--- src/rtl/serial_sub.sv ---
// serial_sub: bit-serial two's-complement subtractor, diff = a - b.
// One bit per clock, LSB first, with a single borrow flop replacing the
// ripple chain. Handshake to the control unit is start / busy / done.
//
// Handshake (one rule for the whole block):
//   start is sampled on a rising edge only while the FSM is in IDLE or DONE.
//   That edge latches a and b, and busy goes high for exactly WIDTH cycles.
//   The edge after the last bit raises done for one cycle, with busy low.
//   diff / borrow / overflow are holding registers. They change only when
//   the FSM enters DONE, so the previous result stays readable during RUN.
module serial_sub #(
  parameter int WIDTH = 16
) (
  input  logic             clk,
  input  logic             reset,
  input  logic             start,
  input  logic [WIDTH-1:0] a,
  input  logic [WIDTH-1:0] b,
  output logic             busy,
  output logic             done,
  output logic [WIDTH-1:0] diff,
  output logic             borrow,
  output logic             overflow
);

  localparam int CW = $clog2(WIDTH);
  localparam logic [CW-1:0] LAST_BIT = CW'(WIDTH - 1);

  typedef enum logic [1:0] {
    IDLE = 2'd0,
    RUN  = 2'd1,
    DONE = 2'd2
  } state_t;

  state_t           state;
  logic [WIDTH-1:0] a_sh;      // minuend, shifted right one bit per RUN cycle
  logic [WIDTH-1:0] b_sh;      // subtrahend, shifted alongside a_sh
  logic [WIDTH-1:0] res_sh;    // result bits enter at the MSB, LSB first
  logic             br;        // borrow carried into the current bit
  logic [CW-1:0]    cnt;       // index of the bit being processed
  logic             sign_a;    // operand sign bits kept for the overflow rule
  logic             sign_b;

  logic             bit_a;
  logic             bit_b;
  logic             bit_d;
  logic             br_next;
  logic [WIDTH-1:0] res_next;

  // Full-subtractor cell for the current bit pair.
  always_comb begin
    bit_a    = a_sh[0];
    bit_b    = b_sh[0];
    bit_d    = bit_a ^ bit_b ^ br;
    br_next  = (~bit_a & bit_b) | (~(bit_a ^ bit_b) & br);
    res_next = {bit_d, res_sh[WIDTH-1:1]};
  end

  // Control FSM, datapath shift registers and registered result outputs.
  always_ff @(posedge clk or posedge reset) begin
    if (reset) begin
      state    <= IDLE;
      a_sh     <= '0;
      b_sh     <= '0;
      res_sh   <= '0;
      br       <= 1'b0;
      cnt      <= '0;
      sign_a   <= 1'b0;
      sign_b   <= 1'b0;
      busy     <= 1'b0;
      done     <= 1'b0;
      diff     <= '0;
      borrow   <= 1'b0;
      overflow <= 1'b0;
    end else begin
      case (state)
        IDLE: begin
          busy <= 1'b0;
          done <= 1'b0;
          if (start) begin
            a_sh   <= a;
            b_sh   <= b;
            res_sh <= '0;
            br     <= 1'b0;
            cnt    <= '0;
            sign_a <= a[WIDTH-1];
            sign_b <= b[WIDTH-1];
            busy   <= 1'b1;
            state  <= RUN;
          end
        end

        RUN: begin
          // start and the a/b pins are deliberately not looked at here.
          a_sh   <= a_sh >> 1;
          b_sh   <= b_sh >> 1;
          res_sh <= res_next;
          br     <= br_next;
          cnt    <= cnt + CW'(1);
          if (cnt == LAST_BIT) begin
            // Last bit: publish the result in the same edge that enters DONE.
            cnt      <= '0;
            diff     <= res_next;
            borrow   <= br_next;
            overflow <= (sign_a ^ sign_b) & (sign_a ^ bit_d);
            busy     <= 1'b0;
            done     <= 1'b1;
            state    <= DONE;
          end
        end

        DONE: begin
          done <= 1'b0;
          if (start) begin
            // Back-to-back: accept the next operation straight from DONE.
            a_sh   <= a;
            b_sh   <= b;
            res_sh <= '0;
            br     <= 1'b0;
            cnt    <= '0;
            sign_a <= a[WIDTH-1];
            sign_b <= b[WIDTH-1];
            busy   <= 1'b1;
            state  <= RUN;
          end else begin
            busy  <= 1'b0;
            state <= IDLE;
          end
        end

        default: begin
          busy  <= 1'b0;
          done  <= 1'b0;
          state <= IDLE;
        end
      endcase
    end
  end

endmodule

--- config.mk ---
export PLATFORM = ihp-sg13g2
export DESIGN_NAME = serial_sub
export DESIGN_NICKNAME = d
export VERILOG_FILES = /design/src/rtl/serial_sub.sv
export SDC_FILE = /design/constraint.sdc
export NUM_CORES = 1
export LEC_CHECK = 0
export ABC_AREA = 1
export BUFFER_PORTS_ARGS = -buffer_cell sg13g2_buf_2
export CAP_MARGIN = 20
export CORE_MARGIN = 25
export CORE_UTILIZATION = 50
export DETAILED_ROUTE_END_ITERATION = 8
export PLACE_DENSITY = 0.83
export RECOVER_POWER = 50
export SLEW_MARGIN = 40
export SYNTH_ARGS = -nofsm -noshare
export SYNTH_HDL_FRONTEND = slang
export SYNTH_SLANG_ARGS = --single-unit
--- constraint.sdc ---
create_clock -name clk -period 1.7 [get_ports clk]
set_input_delay 0.255 -clock clk [delete_from_list [all_inputs] [get_ports clk]]
set_output_delay 0.255 -clock clk [all_outputs]
set_load 0.005 [all_outputs]
--- ihp-sg13g2_excerpts/config.mk ---
# From ihp-sg13g2/config.mk (excerpt)
# A value set with ?= is a default, which the design's own settings replace.
export DONT_USE_CELLS += \
sg13g2_lgcp_1 \
sg13g2_sighold \
sg13g2_slgcp_1 \
sg13g2_dfrbp_2
export IO_PLACER_V ?= Metal2
export IO_PLACER_H ?= Metal3
export MIN_ROUTING_LAYER    ?= Metal2
export MAX_ROUTING_LAYER    ?= Metal5
--- ihp-sg13g2_excerpts/tech.lef ---
# From ihp-sg13g2/lef/sg13g2_tech.lef (excerpt)
LAYER Metal2
  TYPE ROUTING ;
  DIRECTION VERTICAL ;
  PITCH 0.48 ;
  WIDTH 0.20 ;
END Metal2
LAYER Metal3
  TYPE ROUTING ;
  DIRECTION HORIZONTAL ;
  PITCH 0.42 ;
  WIDTH 0.20 ;
END Metal3
LAYER Metal4
  TYPE ROUTING ;
  DIRECTION VERTICAL ;
  PITCH 0.48 ;
  WIDTH 0.20 ;
END Metal4
LAYER Metal5
  TYPE ROUTING ;
  DIRECTION HORIZONTAL ;
  PITCH 0.42 ;
  WIDTH 0.20 ;
END Metal5
# From ihp-sg13g2/lef/sg13g2_stdcell.lef (excerpt)
SITE CoreSite
  CLASS CORE ;
  SIZE 0.48 BY 3.78 ;
END CoreSite
--- ihp-sg13g2_excerpts/setRC.tcl ---
# From ihp-sg13g2/setRC.tcl (excerpt)
# Resistance in kohm and capacitance in pF, per um of wire. Final timing uses extracted values instead.
set_layer_rc -layer Metal2 -resistance 2.53519E-03 -capacitance 1.69121E-04
set_layer_rc -layer Metal3 -resistance 1.54329E-03 -capacitance 1.82832E-04
set_layer_rc -layer Metal4 -resistance 6.31424E-04 -capacitance 1.66454E-04
set_layer_rc -layer Metal5 -resistance 6.84051E-04 -capacitance 8.57431E-05
set_wire_rc -signal -resistance 2.07259E-03 -capacitance 1.73072E-04
set_wire_rc -clock -resistance 2.48603E-03 -capacitance 1.44812E-04
--- ihp-sg13g2_excerpts/cells.lib ---
/* Excerpt of the cell library that the flow read, with its values unchanged. It holds, for a
   selection of cell families, the type with the most total area after synthesis (run 1). It also
   covers part of the worst setup path after layout (run 1). Some of that path's arcs have their
   delay table, with only the index points near the path's slews and loads. Where several tables fit
   an arc's edges, the slowest sets its delay; tables that set no delay on this path are left out.
   Everything else is left out. */
/* ihp-sg13g2/lib/sg13g2_stdcell_typ_1p20V_25C.lib */
library (sg13g2_stdcell_typ_1p20V_25C) {
  delay_model : table_lookup;
  capacitive_load_unit (1,pf);
  leakage_power_unit : "1pW";
  time_unit : "1ns";
  voltage_unit : "1V";
  input_threshold_pct_fall : 50;
  input_threshold_pct_rise : 50;
  nom_temperature : 25;
  nom_voltage : 1.2;
  output_threshold_pct_fall : 50;
  output_threshold_pct_rise : 50;
  slew_lower_threshold_pct_fall : 20;
  slew_lower_threshold_pct_rise : 20;
  slew_upper_threshold_pct_fall : 80;
  slew_upper_threshold_pct_rise : 80;
  operating_conditions (sg13g2_stdcell_typ_1p20V_25C) {
    process : 1;
    temperature : 25;
    voltage : 1.2;
  }
  lu_table_template (TIMING_DELAY_7x7ds1) {
    variable_1 : input_net_transition;
    variable_2 : total_output_net_capacitance;
  }
  cell (sg13g2_a221oi_1) {
    area : 14.5152;
    cell_leakage_power : 157.856;
    pin (Y) {
      direction : "output";
      function : "!((A1*A2)+(B1*B2)+C1)";
      timing () {
        related_pin : "B1";
        timing_sense : negative_unate;
        timing_type : combinational;
        when : "(A1 * !A2 * B2 * !C1)";
        cell_rise (TIMING_DELAY_7x7ds1) {
          index_1 ("0.0186, 0.0966, 0.174");
          index_2 ("0.001, 0.0234, 0.039");
          values ( \
            "0.0954356, 0.296232, 0.433787", \
            "0.122105, 0.32595, 0.464102", \
            "0.141586, 0.351917, 0.490416" \
          );
        }
      }
    }
    pin (A1) {
      direction : "input";
      capacitance : 0.00296655;
    }
    pin (A2) {
      direction : "input";
      capacitance : 0.00300247;
    }
    pin (B1) {
      direction : "input";
      capacitance : 0.00292453;
    }
    pin (B2) {
      direction : "input";
      capacitance : 0.00302059;
    }
    pin (C1) {
      direction : "input";
      capacitance : 0.0028559;
    }
  }
  cell (sg13g2_buf_2) {
    area : 9.072;
    pin (X) {
      direction : "output";
      function : "A";
      timing () {
        related_pin : "A";
        timing_sense : positive_unate;
        timing_type : combinational;
        cell_fall (TIMING_DELAY_7x7ds1) {
          index_1 ("0.0186, 0.0966, 0.174");
          index_2 ("0.001, 0.0468");
          values ( \
            "0.0610477, 0.122568", \
            "0.0973287, 0.160149", \
            "0.121182, 0.185907" \
          );
        }
      }
    }
    pin (A) {
      direction : "input";
      capacitance : 0.00261926;
    }
  }
  cell (sg13g2_dfrbpq_1) {
    area : 48.9888;
    cell_leakage_power : 510.516;
    pin (Q) {
      direction : "output";
      function : "IQ";
      timing () {
        related_pin : "CLK";
        timing_sense : non_unate;
        timing_type : rising_edge;
        cell_fall (TIMING_DELAY_7x7ds1) {
          index_1 ("0.0186, 0.0966");
          index_2 ("0.001, 0.0234, 0.039");
          values ( \
            "0.154285, 0.209118, 0.243731", \
            "0.191894, 0.246853, 0.281603" \
          );
        }
      }
    }
    pin (CLK) {
      direction : "input";
      capacitance : 0.00276968;
    }
    pin (D) {
      direction : "input";
      capacitance : 0.00141962;
    }
    pin (RESET_B) {
      direction : "input";
      capacitance : 0.00508666;
    }
    ff (IQ,IQN) {
      clear : "RESET_B'";
      clocked_on : "CLK";
      next_state : "D";
    }
  }
  cell (sg13g2_inv_1) {
    area : 5.4432;
    pin (Y) {
      direction : "output";
      function : "!(A)";
      timing () {
        related_pin : "A";
        timing_sense : negative_unate;
        timing_type : combinational;
        cell_rise (TIMING_DELAY_7x7ds1) {
          index_1 ("0.0186, 0.0966, 0.174, 0.3294");
          index_2 ("0.001, 0.0234, 0.039");
          values ( \
            "0.0205647, 0.0848969, 0.128137", \
            "0.0398334, 0.127379, 0.172342", \
            "0.0494593, 0.16103, 0.211237", \
            "0.06145, 0.213087, 0.276414" \
          );
        }
      }
    }
    pin (A) {
      direction : "input";
      capacitance : 0.00286745;
    }
  }
  cell (sg13g2_nand2_1) {
    area : 7.2576;
    cell_leakage_power : 81.2456;
    pin (Y) {
      direction : "output";
      function : "!(A*B)";
      timing () {
        related_pin : "A";
        timing_sense : negative_unate;
        timing_type : combinational;
        cell_fall (TIMING_DELAY_7x7ds1) {
          index_1 ("0.0186, 0.0966");
          index_2 ("0.0234, 0.039, 0.0648");
          values ( \
            "0.124142, 0.187883, 0.29313", \
            "0.165599, 0.230177, 0.335584" \
          );
        }
      }
    }
    pin (A) {
      direction : "input";
      capacitance : 0.00288593;
    }
    pin (B) {
      direction : "input";
      capacitance : 0.00297812;
    }
  }
  cell (sg13g2_nor2_1) {
    area : 7.2576;
    pin (Y) {
      direction : "output";
      function : "!(A+B)";
      timing () {
        related_pin : "B";
        timing_sense : negative_unate;
        timing_type : combinational;
        cell_fall (TIMING_DELAY_7x7ds1) {
          index_1 ("0.0966, 0.174");
          index_2 ("0.0234, 0.039, 0.0648");
          values ( \
            "0.119781, 0.157191, 0.215366", \
            "0.154157, 0.198188, 0.261703" \
          );
        }
      }
    }
    pin (A) {
      direction : "input";
      capacitance : 0.00304068;
    }
    pin (B) {
      direction : "input";
      capacitance : 0.00291906;
    }
  }
}
Word-level counts from Yosys, hierarchy flattened

Cells that the tools add are included.

Reduce and logical (&&, ||, !) cells: 7
Add/subtract/negate cells: 1
Mux-type cells: 20
Eq/ne operators: 6
Bitwise logic cells: 10

Operators by type and width:

| operator              | number |
|---|---|
| $pmux W16 S2          | 3 |
| $mux W16              | 3 |
| $mux W4               | 2 |
| $pmux W4 S2           | 1 |
| $reduce_and A2 Y1     | 4 |
| $mux W1               | 6 |
| $pmux W2 S3           | 1 |
| $add A4 B1 Y4 const B | 1 |
| $eq A4 B4 Y1 const B  | 1 |
| $mux W2               | 2 |
| $ne A2 B2 Y1 const B  | 2 |
| $pmux W1 S2           | 2 |
| $xor A1 B1 Y1         | 4 |
| $and A1 B1 Y1         | 3 |
| $eq A2 B1 Y1 const B  | 1 |
| $eq A2 B2 Y1 const B  | 1 |
| $logic_not A2 Y1      | 1 |
| $ne A2 B1 Y1 const B  | 1 |
| $not A1 Y1            | 2 |
| $reduce_bool A2 Y1    | 1 |
| $reduce_or A2 Y1      | 1 |
| $or A1 B1 Y1          | 1 |

Logic and storage cells: 57
Output and inout port bits: 20
Register bits after elaboration: 77

Longest topological paths before layout

Gate-level depths: netlist (run 1).

Depth in word-level cells: 5
Mapped depth: 8
Depth with buffers taken out: 8

Worst setup path after synthesis (run 1)

No wires, ideal clock.

Path type: flip-flop to flip-flop
Start point: register cnt[0]
End point: register diff[10]
Setup slack: 0.707 ns
Stages on the path, launching flop included: 8
Arrival time: 0.867 ns
Data required time: 1.574 ns
Cell sequence: dfrbpq_1 -> nand3_1 -> nand2b_2 -> nor2_2 -> inv_2 -> buf_4 -> buf_8 -> o21ai_1

Longest elaborated chain between the ends: 2

RTL lines:

| what                        | RTL line | text |
|---|---|---|
| from (decl)                 | 40       | `logic [CW-1:0] cnt;` |
| from (signal assigned)      | 99       | `cnt <= cnt + CW'(1);` |
| $eq A4 B4 Y1                | 100      | `if (cnt == LAST_BIT) begin` |
| $reduce_and A2 Y1 (no line) | -        |  |
| to (signal assigned)        | 103      | `diff <= res_next;` |
| to (decl)                   | 21       | `output logic [WIDTH-1:0] diff,` |

No other way between the ends.
A chain may end at the register's enable or synchronous reset.

Final worst setup path (run 1)

Start point: register state[0]
End point: register b_sh[11]

Longest elaborated chain between the ends: 4
Elaborated cells between the ends (all ways): 8
Those cells by class: 3 x eq/ne; 1 x mux; 4 x reduce/logical

RTL lines:

| what                                                                | RTL line | text |
|---|---|---|
| from (decl)                                                         | 35       | `state_t state;` |
| from (signal assigned)                                              | 62       | `state <= IDLE;` |
| from (signal assigned)                                              | 89       | `state <= RUN;` |
| from (signal assigned)                                              | 108      | `state <= DONE;` |
| $eq A2 B2 Y1 / $logic_not A2 Y1 (equally long branches)             | 76       | `case (state)` |
| $reduce_or A2 Y1 (no line)                                          | -        |  |
| $ne A2 B1 Y1 (no line) / $reduce_bool A2 Y1 (equally long branches) | -        |  |
| $reduce_and A2 Y1 (no line)                                         | -        |  |
| to (signal assigned)                                                | 96       | `b_sh <= b_sh >> 1;` |
| to (decl)                                                           | 37       | `logic [WIDTH-1:0] b_sh;` |

Parallel ways exist; a longest one is shown, timed or not.

Cells and area after synthesis (run 1), for the excerpt's cell types

Cells by type:

| cell type        | number | area of all instances (um^2) |
|---|---|---|
| dfrbpq_1         | 76     | 3723.1 |
| a221oi_1         | 30     | 435.5 |
| nand2_1          | 52     | 377.4 |
| inv_1            | 60     | 326.6 |
| nor2_1           | 3      | 21.8 |
| buf_2            | 2      | 18.1 |
| other types (12) | 102    | 927.1 |
| all cells        | 325    | 5829.6 |

Cell delays on the worst setup path of the routed design (run 1)

Loads are pin plus wire capacitance. Wire resistance can move a delay away from a plain table lookup.

Path type: flip-flop to flip-flop
Clock arrival at the launching flip-flop: 0.3297 ns

Arc by arc:

| cell type | timing arc | edge in and out | input wire delay (ns) | input transition (ns) | load (pF) | cell delay (ns) |
|---|---|---|---|---|---|---|
| dfrbpq_1  | CLK -> Q   | rise -> fall    | 0.0000                | 0.0321                | 0.0031    | 0.1658 |
| inv_1     | A -> Y     | fall -> rise    | 0.0000                | 0.0200                | 0.0156    | 0.0631 |
| nand2_1   | A -> Y     | rise -> fall    | 0.0002                | 0.0692                | 0.0318    | 0.1856 |
| inv_1     | A -> Y     | fall -> rise    | 0.0004                | 0.1880                | 0.0212    | 0.1539 |
| nor2_1    | B -> Y     | rise -> fall    | 0.0002                | 0.1323                | 0.0252    | 0.1402 |
| buf_2     | A -> X     | fall -> fall    | 0.0001                | 0.1088                | 0.0344    | 0.1469 |
| buf_2     | A -> X     | fall -> fall    | 0.0004                | 0.0660                | 0.0382    | 0.1334 |
| a221oi_1  | B1 -> Y    | fall -> rise    | 0.0003                | 0.0712                | 0.0055    | 0.1545 |

Arrival time: 1.4748 ns
Data required time: 1.8829 ns
Setup slack: 0.4081 ns

==> metrics.txt, run 1 <==
# TYPE chip_impl_metric gauge
chip_impl_metric{name="die-width",unit="um"} 158
chip_impl_metric{name="finClkSkew",unit="ns"} 0.00292
chip_impl_metric{name="grt_first_pass_wirelength",unit="mm"} 17.3
chip_impl_metric{name="cts.repair_timing.setup_buffer_count",unit=""} 0
chip_impl_metric{name="max-cap-violations",unit=""} 0
chip_impl_metric{name="p_leak",unit="nW"} 321
chip_impl_metric{name="pre_cts_ws",unit="ns"} 0.419
chip_impl_info{name="worst_setup_path_start_kind",value="register"} 1
chip_impl_metric{name="drtAntennaViolNets",unit=""} 0
chip_impl_metric{name="drc_errors",unit=""} 0
chip_impl_metric{name="num-nets-final",unit=""} 458
chip_impl_metric{name="ios",unit=""} 55
chip_impl_metric{name="timing.critical_path.arrival",unit="ns"} 1.47
chip_impl_metric{name="synth.distinct_cells",unit=""} 18
chip_impl_metric{name="ir_worst_vdd",unit="mV"} 11.7
chip_impl_metric{name="setup_violations",unit=""} 0
chip_impl_metric{name="largest_net_degree_at_the_start_of_global_routing",unit=""} 17
chip_impl_info{name="clock_tree_from_tritoncts",value="built"} 1
chip_impl_metric{name="hold_viol_final",unit=""} 0
chip_impl_info{name="critical_path_class",value="register to register"} 1
chip_impl_metric{name="detailroute.wirelength.metal3",unit="mm"} 4.04
chip_impl_info{name="rsz0062_at_grt",value="no"} 1
chip_impl_metric{name="global_route.usage.total",unit="%"} 6.29
chip_impl_metric{name="detail_route.wirelength",unit="mm"} 10.7
chip_impl_metric{name="drt-pass1-iter-count",unit=""} 4
chip_impl_metric{name="worst_ep_required_time",unit="ns"} 1.88
chip_impl_metric{name="setup_total_negative_slack",unit="ns"} 0
chip_impl_metric{name="route.layer.metal2.wl",unit="mm"} 6.34
chip_impl_metric{name="clock.fmax",unit="GHz"} 0.774
chip_impl_metric{name="period_minus_slack",unit="ns"} 1.29
chip_impl_metric{name="final_critical_path_setup_slack",unit="ns"} 0.408
chip_impl_metric{name="timing_max_transition_violations_final",unit=""} 0
chip_impl_metric{name="path_max_fanout",unit=""} 8
chip_impl_metric{name="max-slew-margin-rel",unit="%"} 90.1
chip_impl_info{name="violations_in_the_final_reports",value="max-fanout violations"} 1
chip_impl_metric{name="vias",unit=""} 2575
chip_impl_metric{name="cts-hold-fix-buffers",unit=""} 0
chip_impl_metric{name="cts-buffers-inserted",unit=""} 17
chip_impl_metric{name="clockBufferDepth",unit=""} 2
chip_impl_metric{name="n_fill_cell",unit=""} 588
chip_impl_metric{name="post_synth.cell_area_avg",unit="sq um"} 17.9
chip_impl_info{name="worstHoldPathType",value="primary input to register"} 1
chip_impl_metric{name="detail_route.vias_per_cell",unit=""} 6.06
chip_impl_metric{name="post_synth_instance_area",unit="sq um"} 5830
chip_impl_metric{name="clkLatencyLatePin",unit="ns"} 0.33
chip_impl_metric{name="postPlaceCellArea",unit="sq um"} 6480
chip_impl_metric{name="cts_num_sinks",unit=""} 76
chip_impl_info{name="status",value="complete, but fails checks"} 1
chip_impl_metric{name="core_area",unit="sq um"} 11400
chip_impl_metric{name="worst_slew_pin_slew",unit="ns"} 0.249
chip_impl_metric{name="wl_per_cell",unit="um"} 25.2
chip_impl_metric{name="ys_ff_latch",unit=""} 76
chip_impl_metric{name="die_area",unit="sq um"} 25000
chip_impl_metric{name="floorplan.initialDensity",unit="%"} 51.2
chip_impl_metric{name="post-route-period-util",unit="%"} 76.0
chip_impl_metric{name="ys_warn_count",unit=""} 1
chip_impl_metric{name="top_area_cell_type_share_of_the_netlist_area",unit="%"} 63.9
chip_impl_metric{name="io_buffers",unit=""} 54
chip_impl_info{name="post_synth_main_area_contributors",value="dfrbpq_1, a221oi_1, nand2_1"} 1
chip_impl_metric{name="taps",unit=""} 0
chip_impl_info{name="timing.critical_path.to_type",value="register"} 1
chip_impl_metric{name="postSynthNetCount",unit=""} 360
chip_impl_metric{name="growth_of_design_area_from_synthesis_to_finish",unit="%"} 17.9
chip_impl_metric{name="clk_pin_slew",unit="ns"} 0.03
chip_impl_metric{name="placed_wire_length_estimate_after_detailed_placement",unit="mm"} 8.26
chip_impl_metric{name="grt_antenna_before_repair",unit=""} 0
chip_impl_metric{name="metal4_wirelength",unit="um"} 340
chip_impl_metric{name="synth.yosys.seq_area_share",unit="%"} 63.9
chip_impl_metric{name="drive_above_1_share",unit="%"} 16.5
chip_impl_metric{name="netlist_instances",unit=""} 325
chip_impl_info{name="post-synth-top-area-cell",value="dfrbpq_1"} 1
chip_impl_info{name="clock_tree_root_buffer_cell",value="buf_4"} 1
chip_impl_metric{name="final_design_area_no_fill",unit="sq um"} 6870
chip_impl_metric{name="core.rowCount",unit=""} 28
chip_impl_metric{name="drv_fanout",unit=""} 1
chip_impl_metric{name="grt_overflow_total",unit=""} 0
chip_impl_metric{name="post_cts.resized_instances",unit=""} 0
chip_impl_metric{name="power",unit="mW"} 6.29
chip_impl_metric{name="die_y",unit="um"} 158
chip_impl_metric{name="cts.htree.levels",unit=""} 4
chip_impl_metric{name="antennaDiodeCount",unit=""} 0
chip_impl_metric{name="grt_pass1_vias",unit=""} 2650
chip_impl_metric{name="power_per_cell_area",unit="nW/um^2"} 915
chip_impl_metric{name="routabilityCongestion",unit=""} 0.469
chip_impl_metric{name="drtIter0Drc",unit=""} 193
==> Yosys cell counts, drive strengths merged <==
library cell,count
nand2b,1
o21ai,41
nand3,5
buf,19
dfrbpq,76
inv,62
a221oi,30
nor3,30
nand2,53
nor2,5
a22oi,1
a21oi,2
==> through the flow <==
stage          utilization, %  hold slack (ns)  instances
2_1_floorplan               -            0.268        325
3_3_place_gp             56.9            0.278        403
3_5_place_dp             56.9            0.281        404
4_1_cts                  60.6            0.113        425
5_1_grt                  60.4            0.103        425
6_report                 60.4            0.122        425
==> cells by family after synthesis <==
| kind of cell | Yosys count | synth area share (%) |
|---|---|---|
| AOI/OAI and AO/OA | 74 | 14.3 |
| buffers and inverters | 81 | 8.68 |
| DFF | 76 | 63.9 |
| and+or+nand+nor | 94 | 13.1 |
==> path summary, 6_finish.rpt <==
| check | end | depth (start not counted) | start | slack, ns |
|---|---|---|---|---|
| worst max-delay path | b_sh[11] | 7 | state[0] | 0.41 |
| worst min-delay path | sign_b | 3 | b[15] | 0.12 |
| worst max register to register | b_sh[11] | 7 | state[0] | 0.41 |
| worst min register to register | diff[4] | 2 | diff[4] | 0.29 |
| max in group asynchronous | diff[15] | 5 | reset | 0.79 |
| min in group asynchronous | a_sh[5] | 2 | reset | 0.28 |
==> cell usage in the layout (no fill, tap or decap), drive strengths merged, types with 2 or more instances in the layout <==
master | Yosys | layout
nand3 | 5 | 5
a221oi | 30 | 30
nor2 | 5 | 5
o21ai | 41 | 41
inv | 62 | 66
buf | 19 | 115
nor3 | 30 | 30
a21oi | 2 | 2
dfrbpq | 76 | 76
nand2 | 53 | 53
==> layout make-up <==
cell class              instances  area (sq um)  area share (%)
flip-flops and latches         76          3720            54.2
multi-input cells             168          1600            23.2
repair buffers                 98           798            11.6
clock buffers                  17           392            5.70
inverters                      62           341            4.96
clock inverters                 4          21.8           0.317
==> power breakdown <==
group	internal (mW)	switching (mW)	total [mW]
sequential	3.51	0.201	3.71
combinational	0.565	0.852	1.42
clock	0.715	0.451	1.17
total	4.79	1.50	6.29
==> flip-flops by register name, indices dropped and copies added (netlist names) <==
name	cells
a_sh	16
b_sh	16
borrow	1
br	1
busy	1
cnt	4
diff	16
done	1
overflow	1
res_sh	15
sign_a	1
sign_b	1
state	2
==> worst max-delay path: stages, from the launching register on <==
cell and delay, ns:
dfrbpq_1 0.17, inv_1 0.06, nand2_1 0.19, inv_1 0.15
nor2_1 0.14, buf_2 0.15, buf_2 0.13, a221oi_1 0.15
==> per-layer routing <==
metal / global-route usage (%) / share of wire, %
Metal2: 17.9 / 59
Metal5: 0 / 0
Metal3: 8.35 / 38
Metal4: 0.0373 / 3.2
Note: power is estimated with default switching activity, not from simulation.
==> run 2, diff against run 1 <==
--- a/config.mk
+++ b/config.mk
@@ -5,13 +5,13 @@
 export SDC_FILE = /design/constraint.sdc
 export NUM_CORES = 1
 export LEC_CHECK = 0
-export ABC_AREA = 1
+export ABC_AREA = 0
 export BUFFER_PORTS_ARGS = -buffer_cell sg13g2_buf_2
 export CAP_MARGIN = 20
 export CORE_MARGIN = 25
 export CORE_UTILIZATION = 50
 export DETAILED_ROUTE_END_ITERATION = 8
-export PLACE_DENSITY = 0.83
+export PLACE_DENSITY = 0.8
 export RECOVER_POWER = 50
 export SLEW_MARGIN = 40
 export SYNTH_ARGS = -nofsm -noshare
==> constraint.sdc (replaced) <==
create_clock -name clk -period 1.2 [get_ports clk]
set_input_delay 0.18 -clock clk [delete_from_list [all_inputs] [get_ports clk]]
set_output_delay 0.18 -clock clk [all_outputs]
set_load 0.005 [all_outputs]
==> run 2 against run 1 <==
The flow still finishes with violations (max-fanout violations). Area after synthesis rose by 1.9%. Cell area rose by 3.4%. Fmax rose by 18%. Global-route usage fell by 0.53 points. Via count fell by 11%. Combinational power rose by 42%. Sequential power rose by 39%. Clock power rose by 41%. Sequential share of layout area fell by 1.8 points. Synthesized cell count fell by 14%. Final cell count fell by 8.7%. Worst setup slack got worse by 0.30 ns. Critical endpoint is now diff[10].
==> metrics.txt, run 2 <==
# TYPE chip_impl_metric gauge
chip_impl_metric{name="drv_fanout",unit=""} 1
chip_impl_metric{name="ios",unit=""} 55
chip_impl_metric{name="clk_pin_slew",unit="ns"} 0.03
chip_impl_metric{name="setup_violations",unit=""} 0
chip_impl_metric{name="drtIter0Drc",unit=""} 128
chip_impl_metric{name="cts-buffers-inserted",unit=""} 17
chip_impl_metric{name="global_route.usage.total",unit="%"} 5.76
chip_impl_metric{name="path_max_fanout",unit=""} 8
chip_impl_metric{name="post-route-period-util",unit="%"} 90.9
chip_impl_info{name="clock_tree_root_buffer_cell",value="buf_4"} 1
chip_impl_metric{name="postSynthNetCount",unit=""} 316
chip_impl_metric{name="pre_cts_ws",unit="ns"} 0.111
chip_impl_metric{name="p_leak",unit="nW"} 321
chip_impl_metric{name="total_instance_count_after_detailed_placement",unit=""} 367
chip_impl_metric{name="drc_errors",unit=""} 0
chip_impl_metric{name="setup_total_negative_slack",unit="ns"} 0
chip_impl_metric{name="largest_net_degree_at_the_start_of_global_routing",unit=""} 17
chip_impl_metric{name="grt_overflow_total",unit=""} 0
chip_impl_metric{name="core_area",unit="sq um"} 11500
chip_impl_metric{name="grt_pass1_vias",unit=""} 2471
chip_impl_metric{name="grt_first_pass_wirelength",unit="mm"} 16.5
chip_impl_info{name="timing.critical_path.to_type",value="register"} 1
chip_impl_metric{name="netlist_instances",unit=""} 281
chip_impl_metric{name="post_synth.cell_area_avg",unit="sq um"} 21.1
chip_impl_metric{name="clkLatencyLatePin",unit="ns"} 0.33
chip_impl_metric{name="timing.critical_path.arrival",unit="ns"} 1.30
chip_impl_metric{name="die-width",unit="um"} 159
chip_impl_metric{name="ir_worst_vdd",unit="mV"} 7.48
chip_impl_metric{name="detail_route.vias_per_cell",unit=""} 5.94
chip_impl_metric{name="cp_num_buf_inv",unit=""} 1
chip_impl_info{name="critical_path_class",value="register to register"} 1
chip_impl_metric{name="timing_max_transition_violations_final",unit=""} 0
chip_impl_info{name="post_synth_main_area_contributors",value="dfrbpq_1, mux2_1, o21ai_1"} 1
chip_impl_metric{name="cts-hold-fix-buffers",unit=""} 0
chip_impl_metric{name="period_minus_slack",unit="ns"} 1.09
chip_impl_metric{name="antennaDiodeCount",unit=""} 0
chip_impl_metric{name="final_critical_path_setup_slack",unit="ns"} 0.109
chip_impl_metric{name="growth_of_design_area_from_synthesis_to_finish",unit="%"} 19.7
chip_impl_metric{name="cts.repair_timing.setup_buffer_count",unit=""} 0
chip_impl_metric{name="drtAntennaViolNets",unit=""} 0
chip_impl_metric{name="power_per_cell_area",unit="nW/um^2"} 1240
chip_impl_metric{name="n_fill_cell",unit=""} 561
chip_impl_metric{name="synth.distinct_cells",unit=""} 20
chip_impl_metric{name="cts.htree.levels",unit=""} 4
chip_impl_info{name="post-synth-top-area-cell",value="dfrbpq_1"} 1
chip_impl_metric{name="ys_warn_count",unit=""} 1
chip_impl_metric{name="hold_viol_final",unit=""} 0
chip_impl_metric{name="clock.fmax",unit="GHz"} 0.917
chip_impl_info{name="crit_path_top_delay_cell",value="dfrbpq_1"} 1
chip_impl_metric{name="max-cap-violations",unit=""} 0
chip_impl_info{name="leading_cell_type_in_the_layout_fill_and_taps_excluded",value="dfrbpq_1"} 1
chip_impl_metric{name="worst_ep_required_time",unit="ns"} 1.41
chip_impl_metric{name="synth.yosys.seq_area_share",unit="%"} 62.7
chip_impl_metric{name="ys_ff_latch",unit=""} 76
chip_impl_metric{name="top_area_cell_type_share_of_the_netlist_area",unit="%"} 62.7
chip_impl_metric{name="core.rowCount",unit=""} 28
chip_impl_metric{name="finClkSkew",unit="ns"} 0.00376
chip_impl_info{name="final_cell_mix",value="dfrbpq_1, buf_2, buf_1, mux2_1"} 1
chip_impl_metric{name="vias",unit=""} 2304
chip_impl_metric{name="drt-pass1-iter-count",unit=""} 4
chip_impl_metric{name="detail_route.wirelength",unit="mm"} 10.3
chip_impl_metric{name="grt_antenna_before_repair",unit=""} 0
chip_impl_info{name="violations_in_the_final_reports",value="max-fanout violations"} 1
chip_impl_info{name="synthTopCellsByCount",value="dfrbpq_1, mux2_1, o21ai_1"} 1
chip_impl_info{name="layout_top_registers",value="a_sh x16, b_sh x16, diff x16"} 1
chip_impl_info{name="worstHoldPathType",value="primary input to register"} 1
chip_impl_info{name="synth_ff_type",value="dfrbpq_1"} 1
chip_impl_metric{name="die_area",unit="sq um"} 25300
chip_impl_metric{name="worst_slew_pin_slew",unit="ns"} 0.240
chip_impl_metric{name="taps",unit=""} 0
chip_impl_metric{name="placed_wire_length_estimate_after_detailed_placement",unit="mm"} 7.98
chip_impl_info{name="synth.most_common_cell",value="dfrbpq_1"} 1
chip_impl_info{name="clock_tree_from_tritoncts",value="built"} 1
chip_impl_metric{name="io_buffers",unit=""} 54
chip_impl_metric{name="drive_above_1_share",unit="%"} 20.1
chip_impl_metric{name="finish.cell_count_without_fillers",unit=""} 388
chip_impl_metric{name="crit_path_max_incr_delay",unit="ns"} 0.24
chip_impl_metric{name="post_synth_instance_area",unit="sq um"} 5940
chip_impl_info{name="worst_setup_path_start_kind",value="register"} 1
chip_impl_info{name="timing.critical_path.cells",value="nand4_1 -> nor2_2 -> buf_2 -> mux2_1"} 1
chip_impl_metric{name="num-nets-final",unit=""} 421
chip_impl_info{name="rsz0062_at_grt",value="no"} 1
chip_impl_info{name="status",value="complete, but fails checks"} 1
chip_impl_info{name="largest_delay_share_family_worst_path",value="simple AND/OR/NAND/NOR gates"} 1
chip_impl_metric{name="die_y",unit="um"} 159
chip_impl_metric{name="routabilityCongestion",unit=""} 0.485
chip_impl_metric{name="max-slew-margin-rel",unit="%"} 90.4
chip_impl_metric{name="cts_num_sinks",unit=""} 76
chip_impl_metric{name="wl_per_cell",unit="um"} 26.5
chip_impl_metric{name="clockBufferDepth",unit=""} 2
chip_impl_metric{name="floorplan.initialDensity",unit="%"} 51.7
## run 2: cell types whose count changed after synthesis, moves of 17 or more
cell | previous run | this run
inv_1 | 60 | 20
nand2_1 | 52 | 22
a21oi_1 | 2 | 21
mux2_1 | 0 | 43
nor2b_1 | 0 | 21
o21ai_1 | 41 | 24
a221oi_1 | 30 | 0
nor3_1 | 30 | 0
## run 2: cell type report
type                    count  area [sq um]  area share [%]
inverters                  20           109            1.53
multi-input cells         167          1930            27.1
flip-flops and latches     76          3720            52.4
clock inverters             4          21.8           0.306
repair buffers            104           934            13.1
clock buffers              17           392            5.51
## run 2: logic make-up (layout without fill, tap and decap cells)
family	Yosys count	in the layout	share of synthesized area, %
xor+xnor	4	4	0.978
compound gates	64	64	10.4
buf+inv	38	145	4.92
mux	43	43	13.1
flops	76	76	62.7
simple gates	56	56	7.85
## run 2: worst paths after layout
check                           startpoint       end  slack, ns  cells after the start
worst max-delay path                cnt[1]  diff[10]       0.11                      4
worst min-delay path                 a[13]  a_sh[13]       0.05                      3
worst max register to register      cnt[1]  diff[10]       0.11                      4
worst min register to register     a_sh[1]   a_sh[0]       0.28                      2
max in group asynchronous            reset  diff[14]       0.42                      5
min in group asynchronous            reset  b_sh[15]       0.16                      2
## run 2: routing by layer
layer,GRT usage [%],part of all wire [%],routed length [um]
Metal2,15.5,57,5860
Metal5,0,0,0
Metal3,8.27,41,4200
Metal4,0.0700,2.1,211
## run 2: worst register-to-register path, stage delays in order, from the launching register on
cell      delay [ns]
dfrbpq_1        0.24
nand4_1         0.18
nor2_2          0.17
buf_2           0.19
mux2_1          0.19
## run 2: metrics by stage
step | hold slack, ns | total power, mW | utilization (%) | cell area (sq um)
finish | 0.0546 | 8.82 | 61.9 | 7110
global route | 0.0389 | 9.27 | 61.9 | 7110
CTS | 0.0428 | 8.90 | 62.2 | 7150
detailed placement | 0.268 | 7.24 | 58.6 | 6730
global placement | 0.265 | 7.11 | 58.6 | 6720
floorplan | 0.260 | 6.45 | - | 5940
## run 2: power by group
group          switching [mW]  internal, mW
sequential              0.371          4.78
clock                   0.634          1.01
combinational           0.936          1.09
total                    1.94          6.88
## run 2: timing repair
item / 4_1_cts / 5_1_grt
gates resized for setup: 0 / 1
endpoints found under the hold margin: 0 / 0
endpoints found under the setup margin: 0 / 1
==> run 3, diff against run 2 <==
--- a/config.mk
+++ b/config.mk
@@ -8,10 +8,11 @@
 export ABC_AREA = 0
 export BUFFER_PORTS_ARGS = -buffer_cell sg13g2_buf_2
 export CAP_MARGIN = 20
+export CORE_ASPECT_RATIO = 1.2
 export CORE_MARGIN = 25
 export CORE_UTILIZATION = 50
 export DETAILED_ROUTE_END_ITERATION = 8
-export PLACE_DENSITY = 0.8
+export PLACE_DENSITY = 0.73
 export RECOVER_POWER = 50
 export SLEW_MARGIN = 40
 export SYNTH_ARGS = -nofsm -noshare
==> run 3 against run 2 <==
The flow still finishes with violations (max-fanout violations). Fmax is 0.57% higher. Worst setup slack improved by 0.0062 ns. Register-to-register slack barely moved. Clock skew is 0.0069 ns higher. Sequential share of layout area rose by 0.47 points. Combinational power is 6% lower. Clock power hardly changed. Critical endpoint is now diff[5]. Via count down 3.6%. Die area up 0.18%. Power decreased by 1.2%. First-iteration DRC count shrank 5.5%.
==> metrics.txt, run 3 (same netlist as run 2, synthesis figures left out) <==
# TYPE chip_impl_metric gauge
chip_impl_info{name="status",value="complete, but fails checks"} 1
chip_impl_info{name="violations_in_the_final_reports",value="max-fanout violations"} 1
chip_impl_metric{name="setup_total_negative_slack",unit="ns"} 0
chip_impl_metric{name="io_buffers",unit=""} 54
chip_impl_metric{name="setup_violations",unit=""} 0
chip_impl_metric{name="cts-hold-fix-buffers",unit=""} 0
chip_impl_info{name="reg2reg_from",value="cnt[1]"} 1
chip_impl_metric{name="detail_route.vias_per_cell",unit=""} 5.77
chip_impl_info{name="critical_path_class",value="register to register"} 1
chip_impl_info{name="clock_tree_from_tritoncts",value="built"} 1
chip_impl_metric{name="post_cts.resized_instances",unit=""} 0
chip_impl_metric{name="core_area",unit="sq um"} 11600
chip_impl_info{name="startpoint",value="cnt[1]"} 1
chip_impl_metric{name="routabilityCongestion",unit=""} 0.503
chip_impl_metric{name="max-slew-margin-rel",unit="%"} 90.2
chip_impl_metric{name="num-nets-final",unit=""} 418
chip_impl_metric{name="share_comb_of_total_power",unit="%"} 21.8
chip_impl_metric{name="drtAntennaViolNets",unit=""} 0
chip_impl_metric{name="worst_ep_required_time",unit="ns"} 1.42
chip_impl_metric{name="detail_route.wirelength",unit="mm"} 9.71
chip_impl_metric{name="drc_errors",unit=""} 0
chip_impl_metric{name="cts.htree.levels",unit=""} 4
chip_impl_metric{name="floorplan.initialDensity",unit="%"} 51.3
chip_impl_metric{name="clock.fmax",unit="GHz"} 0.922
chip_impl_metric{name="antennaDiodeCount",unit=""} 0
chip_impl_metric{name="die-width",unit="um"} 149
chip_impl_metric{name="drive_above_1_share",unit="%"} 18.7
chip_impl_metric{name="ios",unit=""} 55
chip_impl_info{name="crit_path_top_delay_cell",value="dfrbpq_1"} 1
chip_impl_metric{name="drv_fanout",unit=""} 1
chip_impl_metric{name="vias",unit=""} 2220
chip_impl_metric{name="multi_input_comb_area",unit="sq um"} 1920
chip_impl_info{name="largest_delay_share_family_worst_path",value="simple AND/OR/NAND/NOR gates"} 1
chip_impl_metric{name="internal-power",unit="mW"} 6.83
chip_impl_info{name="timing.critical_path.cells",value="nand4_1 -> nor2_2 -> buf_2 -> mux2_1"} 1
chip_impl_info{name="rsz0062_at_grt",value="no"} 1
chip_impl_metric{name="die_area",unit="sq um"} 25300
chip_impl_metric{name="final_critical_path_setup_slack",unit="ns"} 0.115
chip_impl_metric{name="global_route.usage.total",unit="%"} 5.61
chip_impl_metric{name="finClkSkew",unit="ns"} 0.0106
chip_impl_metric{name="wl_per_cell",unit="um"} 25.2
chip_impl_metric{name="timing.critical_path.arrival",unit="ns"} 1.31
chip_impl_metric{name="growth_of_design_area_from_synthesis_to_finish",unit="%"} 18.6
chip_impl_metric{name="clk_pin_slew",unit="ns"} 0.03
chip_impl_metric{name="grt_overflow_total",unit=""} 0
chip_impl_metric{name="fraction_of_power_consumed_by_sequential_logic",unit="%"} 59.1
chip_impl_info{name="final_cell_mix",value="dfrbpq_1, buf_2, buf_1, mux2_1"} 1
chip_impl_metric{name="total_instance_count_after_detailed_placement",unit=""} 364
chip_impl_metric{name="grt_pass1_vias",unit=""} 2367
chip_impl_metric{name="n_fill_cell",unit=""} 576
chip_impl_metric{name="grt_first_pass_wirelength",unit="mm"} 15.4
chip_impl_metric{name="cts-buffers-inserted",unit=""} 17
chip_impl_metric{name="pre_cts_ws",unit="ns"} 0.100
chip_impl_info{name="layout_top_registers",value="a_sh x16, b_sh x16, diff x16"} 1
chip_impl_metric{name="register_area",unit="sq um"} 3720
chip_impl_metric{name="p_leak",unit="nW"} 330
chip_impl_metric{name="largest_net_degree_at_the_start_of_global_routing",unit=""} 17
chip_impl_metric{name="timing_max_transition_violations_final",unit=""} 0
chip_impl_metric{name="cp_num_buf_inv",unit=""} 1
chip_impl_metric{name="die_y",unit="um"} 169
chip_impl_metric{name="switching_power",unit="mW"} 1.89
chip_impl_metric{name="placed_wire_length_estimate_after_detailed_placement",unit="mm"} 7.53
chip_impl_metric{name="hold_viol_final",unit=""} 0
chip_impl_metric{name="max-cap-violations",unit=""} 0
chip_impl_metric{name="worst_slew_pin_slew",unit="ns"} 0.246
chip_impl_metric{name="path_max_fanout",unit=""} 8
chip_impl_metric{name="crit_path_max_incr_delay",unit="ns"} 0.23
chip_impl_metric{name="power_per_cell_area",unit="nW/um^2"} 1240
chip_impl_info{name="worst_setup_path_start_kind",value="register"} 1
chip_impl_info{name="hp-start",value="a[13]"} 1
chip_impl_metric{name="ir_worst_vdd",unit="mV"} 10.3
chip_impl_metric{name="drtIter0Drc",unit=""} 121
chip_impl_metric{name="grt_antenna_before_repair",unit=""} 0
chip_impl_metric{name="finish.cell_count_without_fillers",unit=""} 385
chip_impl_metric{name="cts.repair_timing.setup_buffer_count",unit=""} 0
chip_impl_metric{name="switching_share",unit="%"} 21.7
chip_impl_metric{name="drt-pass1-iter-count",unit=""} 4
chip_impl_info{name="worstHoldPathType",value="primary input to register"} 1
chip_impl_info{name="leading_cell_type_in_the_layout_fill_and_taps_excluded",value="dfrbpq_1"} 1
chip_impl_metric{name="core.rowCount",unit=""} 31
chip_impl_info{name="clock_tree_root_buffer_cell",value="buf_4"} 1
chip_impl_metric{name="clockBufferDepth",unit=""} 2
chip_impl_info{name="timing.critical_path.to_type",value="register"} 1
chip_impl_metric{name="cts_num_sinks",unit=""} 76
chip_impl_metric{name="post-route-period-util",unit="%"} 90.4
chip_impl_metric{name="taps",unit=""} 0
chip_impl_metric{name="clkLatencyLatePin",unit="ns"} 0.34
chip_impl_metric{name="clock_power_share",unit="%"} 19.1
chip_impl_metric{name="period_minus_slack",unit="ns"} 1.08
-- run 3: cell count changes in the layout (fill, tap and decap cells not counted), sizes merged --
cell,delta
buf,-3
-- run 3: cell type report --
cell class                 count  area share (%)
clock buffer                  17            5.56
timing repair buffer         101            12.4
clock inverter                 4           0.309
multi-input combinational    167            27.3
sequential                    76            52.9
inverter                      20            1.55
-- run 3: metrics by stage --
| stage | utilization (%) | area (sq um) | power (mW) | hold WS, ns |
|---|---|---|---|---|
| global placement | 57.6 | 6680 | 7.05 | 0.267 |
| finish | 60.8 | 7040 | 8.72 | 0.0534 |
| floorplan | - | 5940 | 6.45 | 0.260 |
| detailed placement | 57.6 | 6680 | 7.15 | 0.270 |
| global route | 60.8 | 7040 | 9.19 | 0.0251 |
| CTS | 61.2 | 7090 | 8.83 | 0.0349 |
-- run 3: final timing paths --
path	endpoint	slack, ns	cells after the start
setup / recovery	diff[5]	0.12	4
hold / removal	a_sh[13]	0.05	3
setup reg to reg	diff[5]	0.12	4
hold reg to reg	b_sh[5]	0.28	2
max in group asynchronous	a_sh[5]	0.60	4
min in group asynchronous	diff[9]	0.25	3
-- run 3: routing by layer --
metal | part of all wire (%) | up-vias | track usage, % | wire length (um)
Metal5 | 0 | - | 0 | 0
Metal4 | 1.3 | 0 | 0 | 124
Metal3 | 45 | 23 | 8.99 | 4370
Metal2 | 54 | 971 | 14.0 | 5210
Metal1 | - | 1226 | - | -
-- run 3: worst register-to-register path: stages, from the launching register on --
cell and delay, ns:
dfrbpq_1 0.23, nand4_1 0.19, nor2_2 0.18, buf_2 0.19, mux2_1 0.18
-- run 3: power by group through the flow --
stage	combinational, mW	sequential, mW	clock [mW]
floorplan	1.37	5.08	0
global placement	1.88	5.17	0
detailed placement	1.95	5.20	0
CTS	1.96	5.17	1.70
global route	2.14	5.24	1.81
finish	1.90	5.15	1.66
